$ cat config.mk
export PLATFORM = asap7
export DESIGN_NAME = inst_fetch_resp_flat
export DESIGN_NICKNAME = d
export VERILOG_FILES = /design/src/rtl/inst_fetch_resp_pkg.sv /design/src/rtl/inst_fetch_resp_if.sv /design/src/rtl/fetch_wait_cnt.sv /design/src/rtl/inst_fetch_resp.sv /design/src/flat_wrapper.sv
export SDC_FILE = /design/constraint.sdc
export NUM_CORES = 1
export LEC_CHECK = 0
export BUFFER_PORTS_ARGS = -buffer_cell BUFx2_ASAP7_75t_R
export CAP_MARGIN = 15
export CORE_ASPECT_RATIO = 1.5
export CORE_MARGIN = 1.5
export CORE_UTILIZATION = 50
export CORNER = TC
export CTS_BUF_LIST = BUFx8_ASAP7_75t_R
export DETAILED_ROUTE_END_ITERATION = 10
export GPL_TIMING_DRIVEN = 0
export PLACE_DENSITY = 0.83
export SLEW_MARGIN = 0
export SYNTH_ARGS = -nofsm -noshare
export SYNTH_HDL_FRONTEND = slang
export SYNTH_SLANG_ARGS = --single-unit
$ cat constraint.sdc
# times in ps, capacitances in fF
create_clock -name clk -period 1195 [get_ports clk]
set_input_delay 119.5 -clock clk [delete_from_list [all_inputs] [get_ports clk]]
set_output_delay 119.5 -clock clk [all_outputs]
set_load 1 [all_outputs]
$ cat src/rtl/inst_fetch_resp_pkg.sv
// -----------------------------------------------------------------------------
// inst_fetch_resp_pkg
// Shared types and constants for the instruction fetch responder.
//   - bus / instruction widths
//   - active levels of the reset, jump and hold controls
//   - FSM state encoding (IDLE/REQ/RESP/DROP, 2-bit)
//   - default NOP instruction returned for an abandoned fetch
// Optional feature macro used by the design: FETCH_TIMEOUT_EN.
// -----------------------------------------------------------------------------
package inst_fetch_resp_pkg;

  localparam int INST_ADDR_WIDTH = 32;
  localparam int INST_WIDTH      = 32;

  // Active levels of the pipeline control inputs.
  localparam logic       RST_ACTIVE  = 1'b1;
  localparam logic       JUMP_ACTIVE = 1'b1;
  localparam logic [1:0] HOLD_NONE   = 2'b00;
  localparam logic [1:0] HOLD_STALL  = 2'b01;

  // addi x0, x0, 0
  localparam logic [INST_WIDTH-1:0] NOP_INST_DEFAULT = 32'h0000_0013;
  localparam int                    TIMEOUT_DEFAULT  = 16;

  typedef enum logic [1:0] {
    FETCH_IDLE = 2'd0,
    FETCH_REQ  = 2'd1,
    FETCH_RESP = 2'd2,
    FETCH_DROP = 2'd3
  } fetch_state_e;

  // A bus read is in flight in these states; mem_req_o is asserted.
  function automatic logic bus_busy(input fetch_state_e s);
    return (s == FETCH_REQ) || (s == FETCH_DROP);
  endfunction

endpackage

$ cat src/rtl/inst_fetch_resp_if.sv
// -----------------------------------------------------------------------------
// inst_fetch_resp_if
// Instruction memory read bus between the fetch responder and memory.
// Signal names are from the fetch responder's point of view.
//   mem_req_o    read request, held until mem_ack_i
//   mem_addr_o   read address, stable while mem_req_o is high
//   mem_ack_i    read data valid, single-cycle pulse
//   mem_rdata_i  read data, valid with mem_ack_i
// Modports: master (fetch responder), slave (memory).
// Handshake: a request, once raised, is never withdrawn before its ack
// (except by reset or the optional fetch timeout); exactly one ack pulse
// completes it, and at most one request is outstanding.
// -----------------------------------------------------------------------------
interface inst_fetch_resp_if;
  import inst_fetch_resp_pkg::*;

  logic                        mem_req_o;
  logic [INST_ADDR_WIDTH-1:0]  mem_addr_o;
  logic                        mem_ack_i;
  logic [INST_WIDTH-1:0]       mem_rdata_i;

  modport master (
    output mem_req_o,
    output mem_addr_o,
    input  mem_ack_i,
    input  mem_rdata_i
  );

  modport slave (
    input  mem_req_o,
    input  mem_addr_o,
    output mem_ack_i,
    output mem_rdata_i
  );

endinterface

$ cat src/rtl/fetch_wait_cnt.sv
// -----------------------------------------------------------------------------
// fetch_wait_cnt
// Counts bus-wait cycles of an outstanding fetch for the timeout feature
// (only instantiated when FETCH_TIMEOUT_EN is defined).
// Ports:
//   clk, rst     clock, asynchronous active-high reset
//   clear_i      restart the count (entry into a bus-wait state)
//   count_i      one more cycle waited without an ack
//   expired_o    count has reached TIMEOUT-1
// The count saturates at TIMEOUT-1 so expired_o stays up until cleared.
// -----------------------------------------------------------------------------
module fetch_wait_cnt #(
  parameter int TIMEOUT = 16
) (
  input  logic clk,
  input  logic rst,
  input  logic clear_i,
  input  logic count_i,
  output logic expired_o
);

  localparam int CW = (TIMEOUT > 2) ? $clog2(TIMEOUT) : 1;
  localparam logic [CW-1:0] LAST = CW'(TIMEOUT - 1);

  logic [CW-1:0] cnt_q;
  logic [CW-1:0] cnt_d;

  assign expired_o = (cnt_q == LAST);

  always_comb begin
    cnt_d = cnt_q;
    if (clear_i) begin
      cnt_d = '0;
    end else if (count_i && !expired_o) begin
      cnt_d = cnt_q + 1'b1;
    end
  end

  always_ff @(posedge clk or posedge rst) begin
    if (rst) begin
      cnt_q <= '0;
    end else begin
      cnt_q <= cnt_d;
    end
  end

endmodule

$ cat src/rtl/inst_fetch_resp.sv
// -----------------------------------------------------------------------------
// inst_fetch_resp
// Fetch responder between the pc stage and the instruction memory bus.
// Accepts one fetch address from pc, performs one req/ack read on the bus
// and presents the instruction plus its address to the pc/ID boundary.
// At most one fetch is outstanding; jump flushes, hold stalls the result.
//
// Ports:
//   clk, rst       clock (rising edge), asynchronous active-high reset
//   pc_i           fetch address
//   pc_valid_i     pc_i valid; accepted when pc_valid_i && fetch_rdy_o
//   fetch_rdy_o    responder can take a new address this cycle
//   jump_i         flush the current fetch/result
//   hold_i         HOLD_STALL keeps the presented result
//   mem            instruction bus (master modport)
//   inst_o         fetched instruction (NOP_INST after reset/timeout)
//   inst_addr_o    address of inst_o
//   inst_valid_o   inst_o/inst_addr_o valid
//   fetch_err_o    inst_o is NOP_INST from an abandoned fetch
//   state_o        current FSM state (debug)
//
// Configuration macro: FETCH_TIMEOUT_EN -- abandon a bus read after TIMEOUT
// wait cycles. Without it REQ/DROP wait indefinitely and fetch_err_o is 0.
//
// Handshake: pc side is valid/ready, transfer when both are high in the same
// cycle; bus side holds mem_req_o and mem_addr_o until a one-cycle mem_ack_i.
// -----------------------------------------------------------------------------
module inst_fetch_resp
  import inst_fetch_resp_pkg::*;
#(
  parameter int                    TIMEOUT  = TIMEOUT_DEFAULT,
  parameter logic [INST_WIDTH-1:0] NOP_INST = NOP_INST_DEFAULT
) (
  input  logic                        clk,
  input  logic                        rst,
  input  logic [INST_ADDR_WIDTH-1:0]  pc_i,
  input  logic                        pc_valid_i,
  output logic                        fetch_rdy_o,
  input  logic                        jump_i,
  input  logic [1:0]                  hold_i,
  inst_fetch_resp_if.master           mem,
  output logic [INST_WIDTH-1:0]       inst_o,
  output logic [INST_ADDR_WIDTH-1:0]  inst_addr_o,
  output logic                        inst_valid_o,
  output logic                        fetch_err_o,
  output fetch_state_e                state_o
);

  if (TIMEOUT < 2) begin : g_bad_timeout
    $error("inst_fetch_resp: TIMEOUT must be at least 2");
  end

  fetch_state_e                state_q, state_d;
  logic [INST_ADDR_WIDTH-1:0]  addr_q, addr_d;
  logic [INST_WIDTH-1:0]       inst_q, inst_d;
  logic [INST_ADDR_WIDTH-1:0]  inst_addr_q, inst_addr_d;
  logic                        err_q, err_d;
  logic                        rdy;
  logic                        timeout;

  logic jump;
  logic hold;
  logic ack;

  assign jump = (jump_i == JUMP_ACTIVE);
  assign hold = (hold_i == HOLD_STALL);
  // Acks outside REQ/DROP are protocol errors; masking here ignores them.
  assign ack  = mem.mem_ack_i && bus_busy(state_q);

  // ---------------------------------------------------------------------------
  // Optional bus-wait timeout
  // ---------------------------------------------------------------------------
`ifdef FETCH_TIMEOUT_EN
  logic wait_clear;
  logic wait_count;
  logic wait_expired;

  // Restart on every entry into a bus-wait state, including REQ->DROP and
  // the back-to-back RESP->REQ path.
  assign wait_clear = bus_busy(state_d) && (state_d != state_q);
  assign wait_count = bus_busy(state_q) && !mem.mem_ack_i;
  assign timeout    = bus_busy(state_q) && wait_expired && !mem.mem_ack_i;

  fetch_wait_cnt #(
    .TIMEOUT (TIMEOUT)
  ) u_fetch_wait_cnt (
    .clk       (clk),
    .rst       (rst),
    .clear_i   (wait_clear),
    .count_i   (wait_count),
    .expired_o (wait_expired)
  );
`else
  assign timeout = 1'b0;
`endif

  // ---------------------------------------------------------------------------
  // FSM next state and output register updates
  // ---------------------------------------------------------------------------
  always_comb begin
    state_d     = state_q;
    addr_d      = addr_q;
    inst_d      = inst_q;
    inst_addr_d = inst_addr_q;
    err_d       = err_q;
    rdy         = 1'b0;

    unique case (state_q)
      FETCH_IDLE: begin
        rdy = 1'b1;
        if (pc_valid_i) begin
          addr_d  = pc_i;
          state_d = FETCH_REQ;
        end
      end

      FETCH_REQ: begin
        if (ack) begin
          if (jump) begin
            // Flushed in the ack cycle: the data is simply dropped.
            state_d = FETCH_IDLE;
          end else begin
            inst_d      = mem.mem_rdata_i;
            inst_addr_d = addr_q;
            err_d       = 1'b0;
            state_d     = FETCH_RESP;
          end
        end else if (jump) begin
          // The request cannot be withdrawn, so wait for its ack in DROP.
          // If the read is being abandoned anyway, there is nothing to drain.
          state_d = timeout ? FETCH_IDLE : FETCH_DROP;
        end else if (timeout) begin
          inst_d      = NOP_INST;
          inst_addr_d = addr_q;
          err_d       = 1'b1;
          state_d     = FETCH_RESP;
        end
      end

      FETCH_DROP: begin
        if (ack || timeout) begin
          state_d = FETCH_IDLE;
        end
      end

      FETCH_RESP: begin
        if (jump) begin
          // Flush wins over hold and over a same-cycle accept.
          state_d = FETCH_IDLE;
        end else if (!hold) begin
          rdy = 1'b1;
          if (pc_valid_i) begin
            addr_d  = pc_i;
            state_d = FETCH_REQ;
          end else begin
            state_d = FETCH_IDLE;
          end
        end
      end

      default: state_d = FETCH_IDLE;
    endcase
  end

  always_ff @(posedge clk or posedge rst) begin
    if (rst) begin
      state_q     <= FETCH_IDLE;
      addr_q      <= '0;
      inst_q      <= NOP_INST;
      inst_addr_q <= '0;
      err_q       <= 1'b0;
    end else begin
      state_q     <= state_d;
      addr_q      <= addr_d;
      inst_q      <= inst_d;
      inst_addr_q <= inst_addr_d;
      err_q       <= err_d;
    end
  end

  // ---------------------------------------------------------------------------
  // Outputs: decoded from registered state so reset clears them at once.
  // ---------------------------------------------------------------------------
  assign mem.mem_req_o  = bus_busy(state_q);
  assign mem.mem_addr_o = addr_q;

  // Not ready while reset is held, even though the state reads IDLE.
  assign fetch_rdy_o  = rdy && (rst != RST_ACTIVE);
  assign inst_o       = inst_q;
  assign inst_addr_o  = inst_addr_q;
  assign inst_valid_o = (state_q == FETCH_RESP);
  assign fetch_err_o  = err_q;
  assign state_o      = state_q;

endmodule
$ cat src/flat_wrapper.sv
// flat-port wrapper written by rule: the top's interface ports become plain ports
module inst_fetch_resp_flat import inst_fetch_resp_pkg::*;
#(
  parameter int                    TIMEOUT  = TIMEOUT_DEFAULT,
  parameter logic [INST_WIDTH-1:0] NOP_INST = NOP_INST_DEFAULT
)
  (clk, rst, pc_i, pc_valid_i, fetch_rdy_o, jump_i, hold_i, inst_o, inst_addr_o, inst_valid_o, fetch_err_o, state_o, mem_mem_req_o, mem_mem_addr_o, mem_mem_ack_i, mem_mem_rdata_i);
  inst_fetch_resp_if mem_i ();
  input  logic clk;
  input  logic rst;
  input  logic [INST_ADDR_WIDTH-1:0] pc_i;
  input  logic pc_valid_i;
  output logic fetch_rdy_o;
  input  logic jump_i;
  input  logic [1:0] hold_i;
  output logic [INST_WIDTH-1:0] inst_o;
  output logic [INST_ADDR_WIDTH-1:0] inst_addr_o;
  output logic inst_valid_o;
  output logic fetch_err_o;
  output fetch_state_e state_o;
  output wire logic [$bits(mem_i.mem_req_o)-1:0] mem_mem_req_o;
  output wire logic [$bits(mem_i.mem_addr_o)-1:0] mem_mem_addr_o;
  input wire logic [$bits(mem_i.mem_ack_i)-1:0] mem_mem_ack_i;
  input wire logic [$bits(mem_i.mem_rdata_i)-1:0] mem_mem_rdata_i;
  assign mem_mem_req_o = mem_i.mem_req_o;
  assign mem_mem_addr_o = mem_i.mem_addr_o;
  assign mem_i.mem_ack_i = mem_mem_ack_i;
  assign mem_i.mem_rdata_i = mem_mem_rdata_i;
  inst_fetch_resp #(.TIMEOUT(TIMEOUT), .NOP_INST(NOP_INST)) u_core (.clk(clk), .rst(rst), .pc_i(pc_i), .pc_valid_i(pc_valid_i), .fetch_rdy_o(fetch_rdy_o), .jump_i(jump_i), .hold_i(hold_i), .mem(mem_i), .inst_o(inst_o), .inst_addr_o(inst_addr_o), .inst_valid_o(inst_valid_o), .fetch_err_o(fetch_err_o), .state_o(state_o));
endmodule
# == Yosys cells after proc, flatten, opt, wreduce, memory -nomap -nowiden ==
# Index checks and enable logic that the tools add are counted.
# op_classes
reduce_logical,8
bitwise_logic,2
eq_ne,10
mux,22
# ops
cell,count
$mux 32,7
$pmux 32 s2,1
$mux 2,7
$pmux 2 s4,1
$ne 2x2->1 const B,3
$reduce_and 3->1,2
$mux 1,5
$eq 2x1->1 const B,2
$eq 2x2->1 const B,2
$reduce_and 4->1,1
$ne 3x2->1 const B,1
$ne 3x3->1 const B,1
$logic_and 1x1->1,2
$logic_not 2->1,1
$ne 2x1->1 const B,1
$not 1->1,2
$pmux 1 s2,1
$reduce_bool 2->1,1
$logic_or 1x1->1,1
# totals
ff_bits,99
output_inout_bits,102
inputBits,71

# == Depth between registers and ports, before layout ==
# Gate-level depths: netlist of the first run.
# logic_depth
word_depth,5
ltp_mapped,6
mapped_depth_nobuf,4

# == Worst setup path after synthesis of the first run ==
# OpenSTA, ideal clock, no wires.
# synth_path
kind,input -> output
startpoint,in hold_i[1]
endpoint,out fetch_rdy_o
stages,3
path_slack_ps,900.9
arrival_ps,174.6
path_buffers,0
required_time_ps,1075.5
path_cell_list,INVx1 -> AO21x1 -> AOI211x1
# synth_via
elab_chain_len,5
# synth_rtl
item,line,rtl
start: declaration,flat_wrapper.sv:15,input logic [1:0] hold_i;
$eq 2x1->1,inst_fetch_resp.sv:66,assign hold = (hold_i == HOLD_STALL);
$mux 1,inst_fetch_resp.sv:150,end else if (!hold) begin
$mux 1,inst_fetch_resp.sv:147,if (jump) begin
$pmux 1 s2,inst_fetch_resp.sv:108,unique case (state_q)
$logic_and 1x1->1,inst_fetch_resp.sv:188,assign fetch_rdy_o = rdy && (rst != RST_ACTIVE);
end: declaration,flat_wrapper.sv:13,output logic fetch_rdy_o;
# Every way passes these cells.

# == Worst setup path in the final report of the first run ==
# Same ends and word-level chain as after synthesis.

==> reports/metrics.yaml, run 1 <==
clock_network:
  root_buffer: "BUFx8"
  clock_latency_ps: 55
  post-cts-setup-buffer-count: 0
  numCtsBuffers: 9
  cts_buffer_depth: 2
  clk_pin_slew_ps: 18
  cts.repair.resized: 0
  hold_buffers: 0
  cts_tree: "built"
  htreeDepth: 3
  clock-sinks: 98
sta:
  fin_crit_sh_pct: 28.5
  drv_slew: 0
  fin_skew_ps: 3.83
  rsz0062_at_grt: "false"
  setup_tns_ps: 0
  slew_headroom_pct: 73.8
  tightest_slew_ps: 83.9
  post-route-min-period_ps: 340
  hold_viol: 0
  fmax_mhz: 2940
  setup_viol: 0
route:
  route.detailed.drc: 0
  wl_um: 1540
  via_count: 4781
  first_iter_violations: 127
  wl_per_cell_um: 1.88
  antenna_left: 0
  via_per_inst: 5.83
  dr.pass1.iters: 4
critical_path:
  worstPathRequired_ps: 1076
  cp.arrival_ps: 221
  start_kind: "input port"
  path_class: "in2out"
  end_kind: "output pin"
  r2r-end: "u_core.inst_o[4]"
  path_max_fanout: 3
  reg2reg_from: "u_core.state_o[0]"
  r2r_cells: 6
  reg2reg_setup_slack_ps: 942
run_status:
  status: "finished, final reports clean"
die:
  fp-row-count: 51
  die_area_um2: 211
  coreArea_um2: 129
  start_util_pct: 51.3
  die_h_um: 17.1
  ios: 173
  die_x_um: 12.4
layout:
  fill_cells: 698
  syn2layout_area_growth_pct: 34.1
  nNetsFinal: 786
  finalNonFillerCells: 820
  antenna_cells: 0
  drive_above_1_share_pct: 48.1
logic_synthesis:
  mappedNetlistArea_um2: 66.0
  async_flop_share_pct: 100
  yosys-top-cells-area: "DFFASRHQNx1 56%, OA21x2 9.9%, NAND2x1 8.6%"
  synth_top_area_share_pct: 56.3
  synth_commonest_cells: "101 x INVx1, 98 x DFFASRHQNx1, 65 x NAND2x1"
  synth_cell_type_count: 23
  syn_avg_cell_area_um2: 0.152
  synth_seq_cells: 98
  synth_most_common_cell: "INVx1"
  synthFlopType: "DFFASRHQNx1"
  synthCells: 434
  seq_area_frac_synth_pct: 56.3
  synth_area_leader_cell: "DFFASRHQNx1"
  yosysWarnings: 1
place:
  place_hpwl_um: 1240
  port-buffer-count: 171
  gp_congestion: 0.567
  dp.cells: 806
power:
  vdd_drop_max_uv: 1380
  p_leak_nw: 65.3
  p_per_area_nw_per_um2: 4650
grt:
  grt_max_degree: 42
  grt_overflow: 0
  grt_pass1_wl_um: 2370
  grt_usage_pct: 8.87
  grt_pass1_vias: 4717
flow_run:
  max-cap-violations: 0
worst_hold_path:
  holdCritStartpoint: "u_core.inst_o[25]"
  worstHoldPathCells: 2
  holdPathEnd: "u_core.inst_o[25]"
  worstHoldPathType: "reg2reg"
[cells in the final DEF (no fill, tap or decap), types with 4 or more instances in the layout]
cell type    instances
BUFx3                8
DFFASRHQNx1         98
OA21x2              64
NAND2x1             65
BUFx12f              4
OA22x2              32
BUFx8               10
TIEHIx1             98
BUFx2              179
OR2x2               32
BUFx6f               4
INVx3                4
INVx1              101
[where the power goes]
group | leakage [nW] | internal, W | total, W | switching [W]
sequential | 18.8 | 0.000161 | 0.000183 | 0.0000218
combinational | 44.0 | 0.0000926 | 0.000167 | 0.0000748
clock | 2.62 | 0.0000295 | 0.0000609 | 0.0000314
total | 65.3 | 0.000283 | 0.000411 | 0.000128
[logic make-up after synthesis]
group	Yosys count	share of synthesized area [%]
DFF	98	56.3
other	2	0.133
AOI/OAI and AO/OA	102	18.1
buffers and inverters	129	11.7
and+or+nand+nor	103	13.7
[sequential cells by signal, summed over array words and instances (netlist names)]
signal / count
u_core.inst_addr_o: 32
u_core.inst_o: 32
u_core.mem.mem_addr_o: 32
u_core.state_o: 2
[area by class of cell]
type	count	area, um^2	share of cell area (%)
Sequential cell	98	37.1	42.0
Multi-Input combinational cell	205	21.0	23.8
Timing Repair Buffer	173	13.2	15.0
Inverter	103	4.61	5.21
Tie cell	99	4.33	4.90
Buffer	26	3.15	3.56
Tap cell	102	2.97	3.36
Clock buffer	10	1.75	1.98
Clock inverter	4	0.248	0.280
[critical path, stage by stage]
cell	delay, ps
BUFx2	15
INVx1	14
AO21x1	28
AOI211x1	19
BUFx2	24
[how the worst max path moves through the flow]
| stage | startpoint | endpoint | depth (start not counted) |
|---|---|---|---|
| CTS | hold_i[1] | fetch_rdy_o | 5 |
| finish | hold_i[1] | fetch_rdy_o | 5 |
| detailed placement | hold_i[1] | fetch_rdy_o | 5 |
| global route | hold_i[1] | fetch_rdy_o | 5 |
| floorplan | rst | u_core.inst_o[0] | 1 |
| global placement | rst | u_core.inst_o[4] | 2 |
[layer usage]
| layer | vias up | global-route usage (%) | wire length (um) |
|---|---|---|---|
| M1 | 1780 | - | - |
| M2 | 2520 | 17.6 | 500 |
| M3 | 369 | 17.6 | 725 |
| M4 | 110 | 4.22 | 194 |
| M5 | 2 | 4.32 | 120 |
| M6 | 0 | 0 | 0 |
| M7 | - | 0 | 0 |
[metrics by stage]
stage          utilization (%)  hold slack (ps)  cell area, um^2  total power (W)  setup slack [ps]
4_1_cts                   68.8             71.7             88.4         0.000414               856
3_5_place_dp              67.2             71.7             86.4         0.000354               856
2_1_floorplan                -             72.3             70.2         0.000287               698
6_report                  68.8             71.7             88.4         0.000411               855
3_3_place_gp              66.6             71.8             85.7         0.000351               596
5_1_grt                   68.8             73.5             88.4         0.000426               851
No activity file was read; power rests on OpenSTA's default activity.
==> run 2, diff against run 1 <==
Settings changed: ABC_AREA from default to 1, CORE_UTILIZATION 50 to 49, PLACE_DENSITY 0.83 to 0.84.
Clock period 1195 ps to 290 ps, I/O delays scaled along.
==> reports/metrics.yaml, run 2 <==
run_status:
  status: "finished, final reports clean"
logic_synthesis:
  synthCells: 446
  synth_area_leader_cell: "DFFASRHQNx1"
  synth_most_common_cell: "INVx1"
  synth_cell_type_count: 21
  synthFlopType: "DFFASRHQNx1"
  synth_seq_cells: 98
  syn_avg_cell_area_um2: 0.156
  yosys-top-cells-area: "DFFASRHQNx1 53%, OAI21x1 17%, NAND2x1 10%"
  synth_commonest_cells: "102 x INVx1, 99 x OAI21x1, 98 x DFFASRHQNx1"
  async_flop_share_pct: 100
  yosysWarnings: 1
  seq_area_frac_synth_pct: 53.3
  synth_top_area_share_pct: 53.3
  mappedNetlistArea_um2: 69.7
sta:
  drv_slew: 0
  slew_headroom_pct: 68.0
  fin_crit_sh_pct: 88.0
  fin_skew_ps: 3.73
  setup_viol: 0
  holdWs_ps: 9.21
  hold_viol: 0
  fmax_mhz: 3920
  rsz0062_at_grt: "false"
  tightest_slew_ps: 102
  post-route-min-period_ps: 255
layout:
  final_common_cell: "BUFx2"
  multi_input_area_um2: 23.6
  mostFrequentLayoutCells: "239 x BUFx2, 101 x INVx1, 99 x OAI21x1"
  finalNonFillerCells: 903
  nNetsFinal: 864
  seqCellArea_um2: 37.1
  antenna_cells: 0
  fill_cells: 657
  drive_above_1_share_pct: 38.0
  syn2layout_area_growth_pct: 39.6
  design_area_um2: 97.2
power:
  vdd_drop_max_uv: 5880
  p_leak_nw: 69.0
  p_per_area_nw_per_um2: 19600
clock_network:
  clock_latency_ps: 55
  clock-sinks: 98
  cts.repair.resized: 0
  clk_pin_slew_ps: 21
  cts_buffer_depth: 2
  cts_tree: "built"
  hold_buffers: 66
  post-cts-setup-buffer-count: 0
  htreeDepth: 3
  numCtsBuffers: 9
  root_buffer: "BUFx8"
route:
  via_count: 4979
  route.detailed.drc: 0
  wl_per_cell_um: 1.72
  via_per_inst: 5.51
  wl_um: 1550
  first_iter_violations: 95
  dr.pass1.iters: 5
  antenna_left: 0
place:
  port-buffer-count: 171
  dp.cells: 822
  gp_congestion: 0.545
  place_area_um2: 90.1
  place_hpwl_um: 1260
grt:
  grt_max_degree: 41
  grt_pass1_wl_um: 2440
  grt_pass1_vias: 4984
  grt_usage_pct: 8.48
  grt_overflow: 0
critical_path:
  crit_start: "u_core.state_o[0]"
  path_class: "reg2reg"
  end_kind: "flip-flop"
  worstPathRequired_ps: 325
  cp.arrival_ps: 290
  start_kind: "flip-flop"
  reg2reg_from: "u_core.state_o[0]"
  path_max_fanout: 10
die:
  die_h_um: 17.6
  die_x_um: 12.7
  die_area_um2: 224
  ios: 173
  fp-row-count: 53
  coreArea_um2: 139
  start_util_pct: 50.1
flow_run:
  max-cap-violations: 0
worst_hold_path:
  holdCritStartpoint: "pc_i[12]"
  worstHoldPathType: "in2reg"
-- run 2: cell types whose count changed after synthesis, moves of 18 or more --
cell,change
OA21x2,-64
NAND2x1,+18
OAI21x1,+98
OA22x2,-32
OR2x2,-32
NAND2x2,+20
-- run 2: cells by family (layout without fill, tap and decap cells) --
family / count (synthesis) / count (layout) / share of synthesized area [%]
buffers and inverters: 129 / 383 / 12.7
AND/OR/NAND/NOR: 109 / 109 / 15.6
AO/OA/AOI/OAI: 108 / 108 / 18.3
flip-flops: 98 / 98 / 53.3
other: 2 / 99 / 0.126
-- run 2: area by class of cell --
type	count	share of cell area, %
clock buffers	9	1.62
repair buffers	239	18.4
plain buffers	25	4.20
inverters	104	4.90
clock inverters	6	0.735
tie cells	99	4.45
well taps	106	3.18
multi-input cells	217	24.3
flip-flops and latches	98	38.2
-- run 2: power breakdown --
part	switching, W	internal, W	total, W	leakage [nW]
sequential	0.000153	0.000667	0.000820	16.7
combinational	0.000441	0.000390	0.000831	49.6
clock	0.000141	0.000116	0.000257	2.73
total	0.000735	0.00117	0.00191	69.0
-- run 2: path summary, 6_finish.rpt --
| kind | end | slack [ps] | cells after the start |
|---|---|---|---|
| max | u_core.inst_o[2] | 35 | 7 |
| max in group asynchronous | u_core.inst_o[4] | 178 | 4 |
| min reg2reg | u_core.inst_o[2] | 56 | 1 |
| max reg2reg | u_core.inst_o[2] | 35 | 7 |
| min | u_core.mem.mem_addr_o[12] | 9 | 4 |
| min in group asynchronous | u_core.inst_addr_o[20] | 11 | 3 |
-- run 2: metrics by stage --
stage / power [W] / utilization (%) / TNS [ps] / worst slack [ps]
floorplan: 0.00133 / - / 0 / 50.6
global placement: 0.00163 / 64.3 / -0.563 / -0.563
detailed placement: 0.00166 / 64.8 / 0 / 34.2
CTS: 0.00192 / 69.9 / 0 / 36.2
global route: 0.00198 / 69.9 / 0 / 28.5
finish: 0.00191 / 69.9 / 0 / 34.7
-- run 2: critical path: stages, from the launching register on --
cell	delay (ps)
DFFASRHQNx1	69
BUFx12f	28
INVx11	11
AND4x2	43
BUFx12f	27
BUFx12f	27
NAND2x2	11
OAI21x1	8
-- run 2: per-layer routing --
| metal | wire, um | up-vias | global-route usage (%) |
|---|---|---|---|
| M3 | 826 | 336 | 19.1 |
| M6 | 0 | 0 | 0 |
| M2 | 488 | 2612 | 15.8 |
| M4 | 134 | 110 | 2.74 |
| M7 | 0 | - | 0 |
| M5 | 101 | 2 | 3.54 |
| M1 | - | 1919 | - |
==> run 3, diff against run 2 <==
Settings changed: CAP_MARGIN 15 to default, PLACE_DENSITY 0.84 to default, PLACE_DENSITY_LB_ADDON from default to 0.25.
==> reports/metrics.yaml, run 3 (same netlist as run 2, synthesis figures left out) <==
clock_network:
  cts_buffer_depth: 2
  htreeDepth: 3
  numCtsBuffers: 9
  clock-sinks: 98
  root_buffer: "BUFx8"
  clk_pin_slew_ps: 18
  clock_latency_ps: 55
  cts.repair.resized: 0
  cts_tree: "built"
grt:
  grt_overflow: 0
  grtUsagem3_pct: 18.4
  grt_pass1_wl_um: 2430
  use_m2_pct: 15.9
  grt_usage_pct: 8.36
  gr-max-usage-layer: "M3"
  use_m4_pct: 3.04
  grt_max_degree: 46
  grt_pass1_vias: 5041
critical_path:
  cp.arrival_ps: 290
  endpoint: "u_core.inst_o[0]"
  crit_start: "u_core.state_o[0]"
  crit_chain: "BUFx12f, INVx11, AND4x2, BUFx12f, BUFx12f, NAND2x2, OAI21x1"
  start_kind: "flip-flop"
  reg2reg_from: "u_core.state_o[0]"
  path_max_fanout: 10
  r2r_cells: 7
  path_class: "reg2reg"
  crit_path_top_delay_cell: "DFFASRHQNx1"
  r2r-end: "u_core.inst_o[0]"
  end_kind: "flip-flop"
  cpPeakStageDelay_ps: 69
  crit_top_cell: "BUFx12f"
  reg2reg_setup_slack_ps: 35
  cp_top_family: "buffers and inverters"
  crit_buf_inv: 4
  worstPathRequired_ps: 324
  cp_num_cells: 7
layout:
  nNetsFinal: 863
  drive_above_1_share_pct: 37.9
  antenna_cells: 0
  final_common_cell: "BUFx2"
  syn2layout_area_growth_pct: 39.8
  mostFrequentLayoutCells: "238 x BUFx2, 102 x INVx1, 99 x OAI21x1"
place:
  port-buffer-count: 171
  dp_slack_ps: 34.5
  place_hpwl_um: 1230
  gp_congestion: 0.540
sta:
  post-route-min-period_ps: 255
  rsz0062_at_grt: "false"
  tightest_slew_ps: 86.3
  setup_tns_ps: 0
  drv_slew: 0
  hold_viol: 0
  fmax_mhz: 3920
  fin_skew_ps: 3.64
  fin_ws_ps: 35.0
  fin_crit_sh_pct: 87.9
  slew_headroom_pct: 73.0
  setup_viol: 0
die:
  die_area_um2: 224
  ios: 173
  fp-row-count: 53
  die_h_um: 17.6
  coreArea_um2: 139
  die_x_um: 12.7
  start_util_pct: 50.1
route:
  first_iter_violations: 57
  via_count: 4997
  route.detailed.drc: 0
  via_per_inst: 5.53
  wl_um: 1530
  wl_per_cell_um: 1.69
  antenna_left: 0
  dr.pass1.iters: 4
run_status:
  status: "finished, final reports clean"
flow_run:
  max-cap-violations: 0
worst_hold_path:
  worstHoldPathType: "in2reg"
power:
  vdd_drop_max_uv: 5760
  p_per_area_nw_per_um2: 19800
  p_leak_nw: 69.6
==> run 3: power by group <==
part / internal (W) / switching [W] / total (W)
registers: 0.000667 / 0.000152 / 0.000818
logic: 0.000390 / 0.000439 / 0.000829
clock network: 0.000146 / 0.000134 / 0.000280
total: 0.00120 / 0.000724 / 0.00193
==> run 3: layout make-up <==
class,count,area (um^2)
timing repair buffer,238,18.0
buffer,25,4.08
clock inverter,4,0.306
multi-input combinational,217,23.6
tap,106,3.09
sequential,98,37.1
tie,99,4.33
inverter,104,4.77
clock buffer,12,2.10
fill,691,41.7
==> run 3: metrics by stage <==
stage / utilization (%) / power (W) / area, um^2 / cells / hold slack, ps
floorplan: - / 0.00133 / 73.9 / 543 / 33.4
global placement: 64.3 / 0.00163 / 89.5 / 820 / 53.8
detailed placement: 64.9 / 0.00166 / 90.3 / 822 / 52.7
CTS: 70.0 / 0.00195 / 97.4 / 903 / 2.12
global route: 70.0 / 0.00201 / 97.4 / 903 / 2.03
finish: 70.0 / 0.00193 / 97.4 / 903 / 2.45
==> run 3: worst min path at each step <==
stage                                  start           endpoint  slack [ps]  depth (start not counted)
after global routing              pc_valid_i  u_core.state_o[0]           2                          3
after global placement    mem_mem_rdata_i[8]   u_core.inst_o[8]          54                          3
after CTS                         pc_valid_i  u_core.state_o[0]           2                          3
after floorplan           mem_mem_rdata_i[0]   u_core.inst_o[0]          33                          2
after detailed placement                 rst  u_core.state_o[0]          53                          2
final                             pc_valid_i  u_core.state_o[0]           2                          3
==> run 3: repair_timing <==
| action | in CTS | in global routing |
|---|---|---|
| endpoints found under the hold margin | 84 | 0 |
| hold buffers | 65 | 0 |
| setup buffers | 0 | 0 |
==> run 3: worst register-to-register path, stage delays in order (launching register included) <==
cell and delay (ps):
DFFASRHQNx1 69, BUFx12f 29, INVx11 11, AND4x2 45, BUFx12f 28, BUFx12f 32, NAND2x2 12, OAI21x1 9
==> run 3: routing by layer <==
layer  share of wire (%)  vias up  routed length, um
M1                     -     1918                  -
M2                    32     2658                488
M3                    52      316                799
M4                   8.6      105                132
M5                   6.9        0                106
M6                     0        0                  0
M7                     0        -                  0
